<file path="config.mk">
export PLATFORM = ihp-sg13g2
export DESIGN_NAME = tt_um_ternary_mac
export DESIGN_NICKNAME = d
export VERILOG_FILES = /design/src/rtl/tt_um_ternary_mac.sv
export SDC_FILE = /design/constraint.sdc
export NUM_CORES = 1
export LEC_CHECK = 0
export ABC_AREA = 1
export BUFFER_PORTS_ARGS = -buffer_cell sg13g2_buf_4
export CORE_MARGIN = 20
export CORE_UTILIZATION = 31
export CTS_BUF_LIST = sg13g2_buf_16
export DETAILED_ROUTE_END_ITERATION = 8
export SETUP_SLACK_MARGIN = 0.15
export SYNTH_ARGS = -nofsm -noshare
export SYNTH_HDL_FRONTEND = slang
export SYNTH_SLANG_ARGS = --single-unit
</file>
<file path="constraint.sdc">
create_clock -name clk -period 11 [get_ports clk]
set_input_delay 1.65 -clock clk [delete_from_list [all_inputs] [get_ports clk]]
set_output_delay 1.65 -clock clk [all_outputs]
set_load 0.05 [all_outputs]
</file>
<file path="src/rtl/tt_um_ternary_mac.sv">
// Ternary-weight matrix-vector MAC: y = W*x with W snapshotted at start,
// activations streamed in one per beat, results streamed out one per beat.
module tt_um_ternary_mac #(
    parameter int MAX_IN_LEN  = 16,
    parameter int MAX_OUT_LEN = 8,
    parameter int WIDTH       = 2,
    parameter int DATA_W      = 8,
    parameter int ACC_W       = DATA_W + $clog2(MAX_IN_LEN)
) (
    input  logic                                      clk,
    input  logic                                      rst,
    input  logic                                      start,
    input  logic [WIDTH*MAX_IN_LEN*MAX_OUT_LEN-1:0]   ui_weights,
    input  logic                                      in_valid,
    output logic                                      in_ready,
    input  logic [DATA_W-1:0]                         in_data,
    output logic                                      out_valid,
    input  logic                                      out_ready,
    output logic [ACC_W-1:0]                          out_data,
    output logic [$clog2(MAX_OUT_LEN)-1:0]            out_idx,
    output logic                                      busy,
    output logic                                      done
);

    localparam int IN_CW  = $clog2(MAX_IN_LEN);
    localparam int OUT_CW = $clog2(MAX_OUT_LEN);
    localparam int ROW_W  = WIDTH * MAX_OUT_LEN;
    localparam int W_BITS = ROW_W * MAX_IN_LEN;

    typedef enum logic [1:0] {IDLE, ACCUM, DRAIN} state_t;

    state_t                    r_state;
    state_t                    w_next;
    logic [W_BITS-1:0]         r_weights;
    logic signed [ACC_W-1:0]   r_acc [MAX_OUT_LEN];
    logic [IN_CW-1:0]          r_in_cnt;
    logic [OUT_CW-1:0]         r_out_cnt;
    logic                      r_done;

    logic                      w_in_fire;
    logic                      w_out_fire;
    logic                      w_last_in;
    logic                      w_last_out;
    logic signed [ACC_W-1:0]   w_x_ext;
    logic [ROW_W-1:0]          w_row;
    logic [MAX_OUT_LEN-1:0]    w_plus;
    logic [MAX_OUT_LEN-1:0]    w_minus;

    assign w_in_fire  = (r_state == ACCUM) && in_valid;
    assign w_out_fire = (r_state == DRAIN) && out_ready;
    assign w_last_in  = (r_in_cnt == IN_CW'(MAX_IN_LEN - 1));
    assign w_last_out = (r_out_cnt == OUT_CW'(MAX_OUT_LEN - 1));
    assign w_x_ext    = {{(ACC_W-DATA_W){in_data[DATA_W-1]}}, in_data};
    assign w_row      = r_weights[int'(r_in_cnt)*ROW_W +: ROW_W];

    // 01 adds, 11 subtracts; 00 and 10 both leave the accumulator alone.
    always_comb begin
        w_plus  = '0;
        w_minus = '0;
        for (int j = 0; j < MAX_OUT_LEN; j++) begin
            w_plus[j]  = (w_row[j*WIDTH +: WIDTH] == WIDTH'(1));
            w_minus[j] = (w_row[j*WIDTH +: WIDTH] == WIDTH'(3));
        end
    end

    always_comb begin
        w_next = r_state;
        case (r_state)
            IDLE:    if (start)                    w_next = ACCUM;
            ACCUM:   if (w_in_fire && w_last_in)   w_next = DRAIN;
            DRAIN:   if (w_out_fire && w_last_out) w_next = IDLE;
            default:                               w_next = IDLE;
        endcase
    end

    always_ff @(posedge clk or posedge rst) begin
        if (rst) r_state <= IDLE;
        else     r_state <= w_next;
    end

    always_ff @(posedge clk or posedge rst) begin
        if (rst) begin
            r_weights <= '0;
            r_in_cnt  <= '0;
            r_out_cnt <= '0;
            r_done    <= 1'b0;
            for (int j = 0; j < MAX_OUT_LEN; j++) r_acc[j] <= '0;
        end else begin
            r_done <= w_out_fire && w_last_out;
            case (r_state)
                IDLE: begin
                    if (start) begin
                        r_weights <= ui_weights;
                        r_in_cnt  <= '0;
                        r_out_cnt <= '0;
                        for (int j = 0; j < MAX_OUT_LEN; j++) r_acc[j] <= '0;
                    end
                end
                ACCUM: begin
                    if (w_in_fire) begin
                        r_in_cnt <= r_in_cnt + 1'b1;
                        for (int j = 0; j < MAX_OUT_LEN; j++) begin
                            if (w_plus[j])       r_acc[j] <= r_acc[j] + w_x_ext;
                            else if (w_minus[j]) r_acc[j] <= r_acc[j] - w_x_ext;
                        end
                    end
                end
                DRAIN: begin
                    if (w_out_fire) r_out_cnt <= r_out_cnt + 1'b1;
                end
                default: ;
            endcase
        end
    end

    // Result mux reads registers only, so it holds steady under backpressure.
    assign in_ready  = (r_state == ACCUM);
    assign out_valid = (r_state == DRAIN);
    assign out_data  = out_valid ? r_acc[r_out_cnt] : '0;
    assign out_idx   = r_out_cnt;
    assign busy      = (r_state != IDLE);
    assign done      = r_done;

endmodule

</file>
; ---- After elaboration in Yosys (flattened, before gate mapping)
; Cells that the tools add are included.
; Widths: inputs -> output; s select.
[word_totals]
word_cells = 120
ff_bits = 362
[classes]
n_shift = 1
n_eq_ne = 33
n_reduce_logical = 20
bitwise = 1
add_sub_neg = 18
magnitude_cmp = 1
mux = 33
[op_table]
columns = op, count
row1 = $shiftx 256x9->16, 1
row2 = $mux 12, 19
row3 = $mux 96, 2
row4 = $pmux 96 s2, 1
row5 = $add 12x8->12, 8
row6 = $sub 12x8->12, 8
row7 = $bmux 12 s3, 1
row8 = $reduce_and 4->1, 8
row9 = $ne 3x1->1 const B, 8
row10 = $eq 2x1->1 const B, 9
row11 = $eq 2x2->1 const B, 9
row12 = $reduce_and 3->1, 3
row13 = $mux 4, 2
row14 = $ne 2x1->1 const B, 4
row15 = $pmux 4 s2, 1
row16 = $mux 2, 3
row17 = $mux 3, 2
row18 = $pmux 2 s3, 1
row19 = $pmux 3 s2, 1
row20 = $reduce_bool 2->1, 3
row21 = $add 4x1->4 const B, 1
row22 = $eq 4x4->1 const B, 1
row23 = $ge 4x4->1 const B, 1
row24 = $logic_and 1x1->1, 4
row25 = 6 further kinds, 6

; ---- Longest topological paths before layout
; Gate-level depths: netlist of the first run.
[depth]
depth_word = 6
ltp_mapped = 31
depth_no_buf = 29

; ---- Least setup slack after synthesis of the first run
; No wires, ideal clock.
[synth_path]
path_kind = input to register
startpoint = in in_data[0]
endpoint = reg r_acc[71] (netlist bit)
cell_stages = 26
required_ns = 10.880
slack_ns = 7.512
t_arrival_ns = 3.368
cell_sequence = buf_1 -> nor2_1 -> nand2_1 -> nor2_1 -> inv_1 -> nor2_1 -> inv_1 -> nor3_1 -> nor2_1 -> inv_2 -> nand2_1 -> nand2_1 -> buf_4 -> nand2_1 -> nand2_1 -> nand2_1 -> inv_1 -> nand3_1 -> nand2_2 -> nand3_1 -> nand2_2 -> nand2_1 -> nand2_1 -> nand2_1 -> nand3_1 -> nand2_1
[synth_via]
elab_chain_cells = 5
word_cells_on_any_way = 6
cone_classes = 2 x add/sub / 4 x mux
[synth_rtl]
columns = element, line
row1 = from (decl), 16  ; input logic [DATA_W-1:0] in_data,
row2 = $sub 12x8->12, 104  ; else if (w_minus[j]) r_acc[j] <= r_acc[j] - w_x_ext;
row3 = $mux 12, 104
row4 = $mux 12 (*), 103  ; if (w_plus[j]) r_acc[j] <= r_acc[j] + w_x_ext;
row5 = $mux 96 (*), 100  ; if (w_in_fire) begin
row6 = $pmux 96 s2 (*), 90  ; case (r_state)
row7 = "to (signal, indexed assignment)", 103
row8 = "to (signal, indexed assignment)", 104
row9 = to (decl), 35  ; logic signed [ACC_W-1:0] r_acc [MAX_OUT_LEN];
; Mark *: on every way between the ends. The rest lies on a longest branch, timed or not. The select of a mux whose other input is x is not followed.
; A chain may end at the register's enable or synchronous reset.

; ---- Worst setup path in the final report of the first run
[layout_path]
startpoint = reg r_in_cnt[0]
endpoint = reg r_acc[35] (netlist bit)
[layout_via]
elab_chain_cells = 5
word_cells_on_any_way = 8
cone_classes = 3 x eq/ne / 1 x shift / 3 x mux / 1 x reduce/logical
[layout_rtl]
columns = element, line
row1 = from (decl), 36  ; logic [IN_CW-1:0] r_in_cnt;
row2 = from (signal assigned), 101  ; r_in_cnt <= r_in_cnt + 1'b1;
row3 = $shiftx 256x9->16 (*), 54  ; assign w_row = r_weights[int'(r_in_cnt)*ROW_W +: ROW_W];
row4 = $eq 2x1->1, 61  ; w_plus[j] = (w_row[j*WIDTH +: WIDTH] == WIDTH'(1));
row5 = $mux 12, 103
row6 = $mux 96, 100
row7 = $pmux 96 s2, 90
; Marked as above.

==> results of run 1 <==
## power by group
| group | internal, uW | switching [uW] | total, uW |
|---|---|---|---|
| Combinational | 1130 | 1810 | 2940 |
| Clock | 767 | 418 | 1190 |
| Sequential | 2670 | 278 | 2950 |
## cell type report
cell class / instances / share of cell area (%)
multi-input combinational: 1796 / 39.30
sequential: 362 / 39.35
timing repair buffer: 500 / 12.67
inverter: 227 / 2.838
clock buffer: 58 / 5.838
## logic make-up (layout without fill, tap and decap cells)
| group | count (synthesis) | in the layout | share of synthesized area (%) |
|---|---|---|---|
| simple gates | 1062 | 1062 | 22.77 |
| compound gates | 474 | 474 | 11.42 |
| flops | 362 | 362 | 45.95 |
| mux | 204 | 204 | 9.591 |
| buf+inv | 395 | 785 | 8.157 |
| xor+xnor | 56 | 56 | 2.106 |
## routing by layer
layer	routed length, um	vias up	track usage (%)
Metal3	53180	463	15.97
Metal5	171	-	0
Metal2	50120	8679	19.33
Metal1	-	9490	-
Metal4	3109	17	0.1223
## layout by cell type (no fill, tap or decap), types with 9 or more instances in the layout
master,Yosys,layout
inv_1,221,221
nor2b_1,28,28
and3_1,12,12
buf_16,4,58
nand2_2,52,52
nand3b_1,11,11
a22oi_1,36,36
a21oi_1,223,223
o21ai_1,205,205
mux2_1,204,204
buf_1,97,213
dfrbpq_1,362,362
nand3_1,241,241
nor2_1,163,163
xor2_1,10,10
nand2_1,413,413
buf_4,21,287
xnor2_1,46,46
nand2b_1,115,115
nor3_1,9,9
## metrics by stage
step / power, uW / setup slack [ns] / cells / instance area [um2] / utilization, %
3_3_place_gp: 5800 / 6.882 / 2885 / 42440 / 34.63
6_report: 7077 / 7.188 / 2943 / 45070 / 36.78
4_1_cts: 7034 / 7.271 / 2943 / 45070 / 36.78
5_1_grt: 7477 / 6.809 / 2943 / 45070 / 36.78
2_1_floorplan: 5180 / 3.048 / 2553 / 38590 / -
3_5_place_dp: 5845 / 6.922 / 2885 / 42440 / 34.63
## worst paths after layout
kind / startpoint / end / slack, ns / cells after the start
worst max-delay path: r_in_cnt[0]$_DFFE_PP0P_ / r_acc[35]$_DFFE_PP0P_ / 7.19 / 29
worst min-delay path: r_weights[78]$_DFFE_PP0P_ / r_weights[78]$_DFFE_PP0P_ / 0.29 / 2
worst max register to register: r_in_cnt[0]$_DFFE_PP0P_ / r_acc[35]$_DFFE_PP0P_ / 7.19 / 29
worst min register to register: r_weights[78]$_DFFE_PP0P_ / r_weights[78]$_DFFE_PP0P_ / 0.29 / 2
max in group asynchronous: rst / r_weights[1]$_DFFE_PP0P_ / 7.79 / 8
min in group asynchronous: rst / r_weights[121]$_DFFE_PP0P_ / 1.75 / 2
## registers in the layout, indices dropped and copies added, names as in the netlist
signal and count:
r_state 2, r_in_cnt 4, done 1, r_acc 96, r_weights 256, out_idx 3
## worst max-delay path, delay by kind of cell, from the launching register on
kind            cells  cell delay, ns
compound gates      2            0.46
buf+inv             9            1.53
flops               1            0.22
simple gates       18            1.50
==> results.sh, run 1 <==
export IMPL_end_kind="flop"
export IMPL_path_clk_slew_ns=0.03
export IMPL_cts_setup_buffers=0
export IMPL_syn_nets=2822
export IMPL_syn2layout_area_growth_pct=16.77
export IMPL_drt_pass1_iterations=4
export IMPL_cts_path_max_buffers=3
export IMPL_die_h_um=392.8
export IMPL_worst_pin_slew_ns=0.4721
export IMPL_cts_tree="done"
export IMPL_diodes=0
export IMPL_antenna_found_initial=0
export IMPL_setup_viol=0
export IMPL_route_detailed_drc=0
export IMPL_cts_made_buffers=55
export IMPL_core_area_um2=122500
export IMPL_std_cell_rows=92
export IMPL_fp_dieArea_um2=154300
export IMPL_timing_hold_ws_ns=0.2901
export IMPL_initial_core_util_pct=31.50
export IMPL_netlist_top_cells_area="dfrbpq_1 (46%), mux2_1 (9.6%), nand2_1 (7.8%), nand3_1 (5.7%), a21oi_1 (5.2%)"
export IMPL_drt_total_wl_um=106600
export IMPL_max_slew_margin_rel_pct=81.17
export IMPL_root_buffer="buf_16"
export IMPL_setup_tns_final_ns=0
export IMPL_status="complete, no violations"
export IMPL_synth_distinct_cells=31
export IMPL_layout_nets=3211
export IMPL_postCtsHoldBufs=0
export IMPL_crit_type="reg2reg"
export IMPL_rsz0062_at_grt="no"
export IMPL_cts_resized=0
export IMPL_synth_top_area_cell="dfrbpq_1"
export IMPL_clock_sinks=362
export IMPL_synth_area_um2=38590
export IMPL_drt_vias_per_instance=6.337
export IMPL_multi_input_area_um2=17710
export IMPL_crit_path_start_kind="flop"
export IMPL_critPathMaxFanout=8
export IMPL_cap_violations=0
export IMPL_hold_viol_final=0
export IMPL_regArea_um2=17730
export IMPL_synth_common_cells="nand2_1 (413), dfrbpq_1 (362), nand3_1 (241), a21oi_1 (223), inv_1 (221)"
export IMPL_vias=18650
export IMPL_fp_dieW_um=392.8
export IMPL_gr_usage_all_layers_pct=8.790
export IMPL_grt_pass1_vias=19000
export IMPL_avgSynthCellArea_um2=15.12
export IMPL_ys_seq_elements=362
export IMPL_ys_seq_area_share_pct=45.95
export IMPL_grt_pass1_wl_um=151100
export IMPL_drive_gt1_share_pct=13.93
export IMPL_worstPathRequired_ns=11.17
export IMPL_report_final_slew_viol_count=0
export IMPL_drv_fanout=0
export IMPL_finalCritPeriodShare_pct=34.65
export IMPL_synth_warnings=1
export IMPL_post_drt_wl_per_cell_um=36.21
export IMPL_nWellTaps=0
export IMPL_crit_top_cell="nand2_1"
export IMPL_yosys_cell_count_top_type="nand2_1"
export IMPL_critPathArrivalTime_ns=3.98
export IMPL_port_buffers=287
export IMPL_synth_top_area_share_pct=45.95
export IMPL_routabilityCongestion=0.6233
export IMPL_fill_cells=7735
export IMPL_hold_path_class="reg2reg"
export IMPL_crit_path_max_incr_delay_ns=0.36
export IMPL_drt_iter0_drc=1060
export IMPL_syn_inst=2553
export IMPL_p_leak_uw=5.132
export IMPL_clock_skew_ns=0.01038
export IMPL_ys_flop_type="dfrbpq_1"
export IMPL_grt_max_degree=9
export IMPL_grt_overflow=0
export IMPL_dp_hpwl_um=87990
export IMPL_htreeDepth=3
export IMPL_ant_nets=0
export IMPL_io_pins=288
export IMPL_ir_worst_vdd_mv=8.445
export IMPL_timing_fmax_mhz=262.4
export IMPL_insertion_delay_ns=0.29
export IMPL_finalCriticalPeriod_ns=3.812
export IMPL_pwr_density_cell_nw_per_um2=157.0
export IMPL_slowest_stage="o21ai_1"
No activity file was read; power rests on OpenSTA's default activity.
==> run 2: changes to the inputs <==
- ABC_AREA: 1 -> 0
- clock period: 11 -> 3.35 ns (I/O delays scaled with it)
==> run 2 against run 1 <==
Clock-buffer cell count is the same. Maximum frequency grew 24%. Largest cell class is now multi-input combinational cells. Largest power group is now combinational cells. Critical path type unchanged. Highest routed layer unchanged. Wire length grew 5.9%. Final cell count shrank 2.9%. Sequential share of layout area shrank 3.9 points. Global-route usage shrank 0.46 points.
==> results.sh, run 2 <==
export IMPL_crit_path_start_kind="flop"
export IMPL_pre_cts_slack_ns=0.1522
export IMPL_die_h_um=414.2
export IMPL_std_cell_rows=98
export IMPL_finalCritPeriodShare_pct=91.85
export IMPL_report_final_slew_viol_count=0
export IMPL_htreeDepth=3
export IMPL_insertion_delay_ns=0.29
export IMPL_grt_pass1_wl_um=162600
export IMPL_setup_viol=0
export IMPL_cts_made_buffers=55
export IMPL_placed_cells=2794
export IMPL_path_clk_slew_ns=0.03
export IMPL_critPathMaxFanout=8
export IMPL_final_cell_count_no_fill=2859
export IMPL_drive_gt1_share_pct=13.96
export IMPL_syn_inst=2478
export IMPL_p_sw_share_pct=33.86
export IMPL_cts_path_max_buffers=3
export IMPL_routabilityCongestion=0.6260
export IMPL_top_register="r_weights"
export IMPL_setup_ws_ns=0.2729
export IMPL_wl_metal2_um=52020
export IMPL_synth_top_area_cell="dfrbpq_1"
export IMPL_slowest_stage="and3_1"
export IMPL_syn_nets=2747
export IMPL_grt_pass1_vias=20580
export IMPL_yosys_cell_count_top_type="dfrbpq_1"
export IMPL_fp_dieW_um=414.2
export IMPL_ys_seq_area_share_pct=40.85
export IMPL_largest_register_ffs=256
export IMPL_final_cell_mix="dfrbpq_1 (362), mux2_1 (314), buf_1 (302)"
export IMPL_worstPathCellList="buf_8, buf_2, buf_1, mux4_1, a22oi_1, and3_1, a21oi_1, nor3_2, o21ai_1, nand3_1, and4_1, nand3_1, a22oi_1, mux2_1, a21o_1"
export IMPL_critPathArrivalTime_ns=3.24
export IMPL_p_leak_uw=5.878
export IMPL_cts_tree="done"
export IMPL_port_buffers=287
export IMPL_drt_pass1_iterations=5
export IMPL_cp_top_family="simple AND/OR/NAND/NOR gates"
export IMPL_p_seq_share_pct=38.5
export IMPL_diodes=0
export IMPL_status="complete, no violations"
export IMPL_synth_distinct_cells=39
export IMPL_initial_core_util_pct=31.34
export IMPL_top_regs="r_weights x256, r_acc x96, r_in_cnt x4"
export IMPL_synth_top_area_share_pct=40.85
export IMPL_nWellTaps=0
export IMPL_drv_fanout=0
export IMPL_end_kind="flop"
export IMPL_switchingPower_uw=8640
export IMPL_drt_total_wl_um=112800
export IMPL_finalCriticalPeriod_ns=3.077
export IMPL_ant_nets=0
export IMPL_max_slew_margin_rel_pct=72.89
export IMPL_p_comb_share_pct=46.3
export IMPL_grt_max_degree=9
export IMPL_dp_hpwl_um=92690
export IMPL_gr_usage_all_layers_pct=8.325
export IMPL_crit_type="reg2reg"
export IMPL_synth_warnings=1
export IMPL_setup_tns_final_ns=0
export IMPL_ys_flop_type="dfrbpq_1"
export IMPL_core_area_um2=138500
export IMPL_p_clk_share_pct=15.2
export IMPL_cap_violations=0
export IMPL_fp_dieArea_um2=171600
export IMPL_rsz0062_at_grt="no"
export IMPL_pwr_density_cell_nw_per_um2=510.3
export IMPL_synth_common_cells="dfrbpq_1 (362), mux2_1 (314), buf_1 (214), o21ai_1 (202), nand2_1 (175)"
export IMPL_hold_viol_final=0
export IMPL_post_drt_wl_per_cell_um=39.47
export IMPL_netlist_top_cells_area="dfrbpq_1 (41%), mux2_1 (13%), mux4_1 (8.4%), o21ai_1 (4.2%), buf_1 (3.6%)"
export IMPL_final_common_cell="dfrbpq_1"
export IMPL_dr_wl_metal3_um=56540
export IMPL_avgSynthCellArea_um2=17.52
export IMPL_ir_worst_vdd_mv=22.74
export IMPL_path_buf_inv=3
export IMPL_layout_nets=3127
export IMPL_wl_metal4_um=4196
export IMPL_vias=20010
export IMPL_antenna_found_initial=0
export IMPL_timing_fmax_mhz=325.0
export IMPL_drt_vias_per_instance=7.000
export IMPL_clock_skew_ns=0.01342
export IMPL_clock_sinks=362
export IMPL_syn2layout_area_growth_pct=15.19
export IMPL_ys_seq_elements=362
export IMPL_worstPathRequired_ns=3.52
export IMPL_route_detailed_drc=0
export IMPL_p_int_uw=16870
export IMPL_io_pins=288
export IMPL_root_buffer="buf_16"
export IMPL_drt_iter0_drc=1374
export IMPL_worst_pin_slew_ns=0.6799
export IMPL_synth_area_um2=43410
export IMPL_crit_path_max_incr_delay_ns=0.34
export IMPL_hold_path_class="reg2reg"
export IMPL_grt_overflow=0
-- run 2: cell count changes in the layout (fill, tap and decap cells not counted), sizes merged, moves of 66 or more --
cell,previous run,this run
nand2,465,178
mux4,0,96
a21o,7,88
nand3,241,81
inv,227,67
nand2b,116,40
a21oi,226,123
buf,558,680
mux2,204,315
nor3,9,75
-- run 2: final timing paths --
path	start	to	slack (ns)	cells past startpoint
worst max-delay path	r_in_cnt[2]$_DFFE_PP0P_	r_acc[59]$_DFFE_PP0P_	0.27	15
worst min-delay path	r_state[1]$_DFFE_PP0P_	r_state[0]$_DFFE_PP0P_	0.30	1
worst max register to register	r_in_cnt[2]$_DFFE_PP0P_	r_acc[59]$_DFFE_PP0P_	0.27	15
worst min register to register	r_state[1]$_DFFE_PP0P_	r_state[0]$_DFFE_PP0P_	0.30	1
max in group asynchronous	rst	r_acc[44]$_DFFE_PP0P_	1.85	6
min in group asynchronous	rst	r_weights[87]$_DFFE_PP0P_	0.63	3
-- run 2: logic make-up after synthesis --
family | synth area share, %
and+or+nand+nor | 15.06
AOI/OAI and AO/OA | 11.92
muxes | 21.60
buffers and inverters | 7.297
DFF | 40.85
xor gates and xnor gates | 3.277
-- run 2: final cells by class --
type	count	area (um2)
fillers	8634	88510
inverters	67	370.1
multi-input cells	1750	22530
flip-flops and latches	362	17730
repair buffers	622	6742
clock buffers	58	2631
-- run 2: what timing repair did --
action                                  in CTS  in global routing
hold endpoints to repair                     0                  0
hold buffers                                 0                  0
gates resized for setup                      0                  8
endpoints found under the setup margin       0                 32
setup buffers                                0                  7
-- run 2: per-stage QoR --
stage	utilization [%]	area (um2)	hold WS, ns	total power (uW)
after detailed placement	34.14	47280	0.2799	21410
final	36.10	50010	0.3012	25520
after floorplan	-	43420	0.2548	19020
after global routing	36.10	50010	0.3170	26870
after global placement	34.14	47280	0.2785	21210
after CTS	36.04	49910	0.3008	25290
-- run 2: layer usage --
metal / track usage, % / share of wire, %
Metal2: 18.27 / 46
Metal3: 15.07 / 50
Metal4: 0.2319 / 3.7
Metal5: 0 / 0.069
-- run 2: power groups by stage --
stage | logic, uW | clock network [uW] | registers, uW
5_1_grt | 12800 | 4040 | 10000
3_5_place_dp | 11500 | 0 | 9860
3_3_place_gp | 11400 | 0 | 9850
6_report | 11800 | 3870 | 9830
2_1_floorplan | 9830 | 0 | 9190
4_1_cts | 11600 | 3870 | 9820
==> run 3: changes to the inputs <==
- CTS_BUF_LIST: sg13g2_buf_16 -> default
- RECOVER_POWER: default -> 100
==> run 3 against run 2 <==
Flip-flop and latch count is the same. Final cell count is the same. Combinational power hardly changed. Via count is 0.27% lower. Global-route usage unchanged. Clock power about the same. Clock skew decreased by 0.0015 ns. Design area is 0.37% lower. First-iteration DRC count increased by 0.44%. Critical path type unchanged. Critical endpoint is now r_acc[94]$_DFFE_PP0P_. Largest cell class unchanged.
==> results.sh, run 3 (synthesized netlist as in run 2, its figures left out) <==
export IMPL_status="complete, no violations"
export IMPL_io_pins=288
export IMPL_path_clk_slew_ns=0.03
export IMPL_setup_tns_final_ns=0
export IMPL_switchingPower_uw=8598
export IMPL_finalCriticalPeriod_ns=3.106
export IMPL_critPathMaxFanout=8
export IMPL_crit_top_cell="mux2_1"
export IMPL_finalCritPeriodShare_pct=92.72
export IMPL_grt_max_degree=9
export IMPL_holdPathEnd="r_state[0]$_DFFE_PP0P_"
export IMPL_clock_sinks=362
export IMPL_gr_usage_all_layers_pct=8.325
export IMPL_std_cell_rows=98
export IMPL_hold_depth=1
export IMPL_postCtsHoldBufs=0
export IMPL_fp_dieW_um=414.2
export IMPL_placed_area_um2=47280
export IMPL_ir_worst_vdd_mv=22.54
export IMPL_routabilityCongestion=0.6260
export IMPL_root_buffer="buf_16"
export IMPL_p_comb_share_pct=46.2
export IMPL_crit_type="reg2reg"
export IMPL_cts_made_buffers=55
export IMPL_cts_path_max_buffers=3
export IMPL_fp_dieArea_um2=171600
export IMPL_hold_viol_final=0
export IMPL_dr_wl_metal3_um=56530
export IMPL_largest_register_ffs=256
export IMPL_finalPower_uw=25440
export IMPL_cts_tree="done"
export IMPL_core_area_um2=138500
export IMPL_insertion_delay_ns=0.29
export IMPL_dp_hpwl_um=92690
export IMPL_vias=19960
export IMPL_cap_violations=0
export IMPL_worstRegToRegCells=16
export IMPL_grt_pass1_wl_um=162600
export IMPL_drt_vias_per_instance=6.981
export IMPL_crit_path_start_kind="flop"
export IMPL_layout_nets=3127
export IMPL_port_buffers=287
export IMPL_final_common_cell="dfrbpq_1"
export IMPL_critPathArrivalTime_ns=3.28
export IMPL_end_kind="flop"
export IMPL_min_from="r_state[1]$_DFFE_PP0P_"
export IMPL_timing_fmax_mhz=322.0
export IMPL_crit_path_max_incr_delay_ns=0.37
export IMPL_drive_gt1_share_pct=12.77
export IMPL_diodes=0
export IMPL_top_regs="r_weights x256, r_acc x96, r_in_cnt x4"
export IMPL_drv_fanout=0
export IMPL_wl_metal4_um=4381
export IMPL_die_h_um=414.2
export IMPL_antenna_found_initial=0
export IMPL_htreeDepth=3
export IMPL_r2r_setup_slack_ns=0.24
export IMPL_final_cell_mix="dfrbpq_1 (362), buf_1 (330), mux2_1 (314)"
export IMPL_startpoint="r_in_cnt[0]$_DFFE_PP0P_"
export IMPL_regArea_um2=17730
export IMPL_p_sw_share_pct=33.80
export IMPL_p_clk_share_pct=15.2
export IMPL_post_drt_wl_per_cell_um=39.43
export IMPL_top_register="r_weights"
export IMPL_ant_nets=0
export IMPL_drt_total_wl_um=112700
export IMPL_r2r_start="r_in_cnt[0]$_DFFE_PP0P_"
export IMPL_syn2layout_area_growth_pct=14.77
export IMPL_worstPathRequired_ns=3.52
export IMPL_rsz0062_at_grt="no"
export IMPL_grt_pass1_vias=20580
export IMPL_worst_pin_slew_ns=0.6842
export IMPL_final_cell_area_um2=49830
export IMPL_drt_pass1_iterations=8
export IMPL_fill_cells=8648
export IMPL_slowest_stage="mux4_1"
export IMPL_report_final_slew_viol_count=0
export IMPL_max_slew_margin_rel_pct=72.71
export IMPL_p_seq_share_pct=38.6
export IMPL_clock_skew_ns=0.01196
export IMPL_grt_overflow=0
export IMPL_initial_core_util_pct=31.34
export IMPL_multi_input_area_um2=22510
export IMPL_wl_metal2_um=51710
export IMPL_r2r_end="r_acc[94]$_DFFE_PP0P_"
export IMPL_worstPathCellList="buf_8, buf_1, mux4_1, nand2b_1, mux2_1, mux2_1, buf_2, mux2_1, a221oi_1, nand3b_1, buf_1, and2_1, a21oi_1, a22oi_1, a21o_1, a21o_1"
export IMPL_hold_path_class="reg2reg"
export IMPL_drt_iter0_drc=1380
export IMPL_nWellTaps=0
export IMPL_p_int_uw=16840
export IMPL_pwr_density_cell_nw_per_um2=510.6
export IMPL_p_leak_uw=5.883
export IMPL_route_detailed_drc=0
export IMPL_setup_viol=0
==> run 3: metal layers <==
layer   vias to the layer above  GRT usage, %  part of all wire, %
Metal5                        -             0                0.089
Metal2                     9401         18.27                   46
Metal4                       19        0.2319                  3.9
Metal1                     9922             -                    -
Metal3                      618         15.07                   50
==> run 3: repair_timing <==
action,CTS,global route
setup endpoints to repair,0,32
gates resized for setup,0,8
hold endpoints to repair,0,0
setup buffers,0,7
==> run 3: layout make-up <==
type | count | share of cell area [%]
Multi-Input combinational cell | 1750 | 45.18
Sequential cell | 362 | 35.59
Timing Repair Buffer | 622 | 13.21
Clock buffer | 58 | 5.280
Inverter | 67 | 0.7319
==> run 3: critical path: cells and delay by family (launching register included) <==
family | cells | cell delay, ns
buffers and inverters | 4 | 0.78
AND/OR/NAND/NOR | 3 | 0.53
flip-flops | 1 | 0.18
multiplexers | 4 | 0.89
AO/OA/AOI/OAI | 5 | 0.62
==> run 3: power groups by stage <==
| stage | Sequential [uW] | Clock, uW | Combinational, uW |
|---|---|---|---|
| 2_1_floorplan | 9190 | 0 | 9830 |
| 3_3_place_gp | 9850 | 0 | 11400 |
| 3_5_place_dp | 9860 | 0 | 11500 |
| 4_1_cts | 9820 | 3870 | 11600 |
| 5_1_grt | 10000 | 4040 | 12800 |
| 6_report | 9830 | 3860 | 11700 |
==> run 3: how the worst max path moves through the flow <==
stage / end
after global routing: r_acc[22]$_DFFE_PP0P_
after CTS: r_acc[71]$_DFFE_PP0P_
after global placement: r_acc[59]$_DFFE_PP0P_
after floorplan: r_acc[10]$_DFFE_PP0P_
after detailed placement: r_acc[71]$_DFFE_PP0P_
final: r_acc[94]$_DFFE_PP0P_
==> run 3: stage by stage <==
| step | utilization, % | instances | setup slack (ns) | hold WS, ns |
|---|---|---|---|---|
| after floorplan | - | 2478 | 0.8707 | 0.2548 |
| after global placement | 34.14 | 2794 | 0.2484 | 0.2785 |
| after detailed placement | 34.14 | 2794 | 0.1522 | 0.2799 |
| after CTS | 36.04 | 2852 | 0.1689 | 0.3008 |
| after global routing | 35.97 | 2859 | 0.07576 | 0.3170 |
| final | 35.97 | 2859 | 0.2440 | 0.3009 |
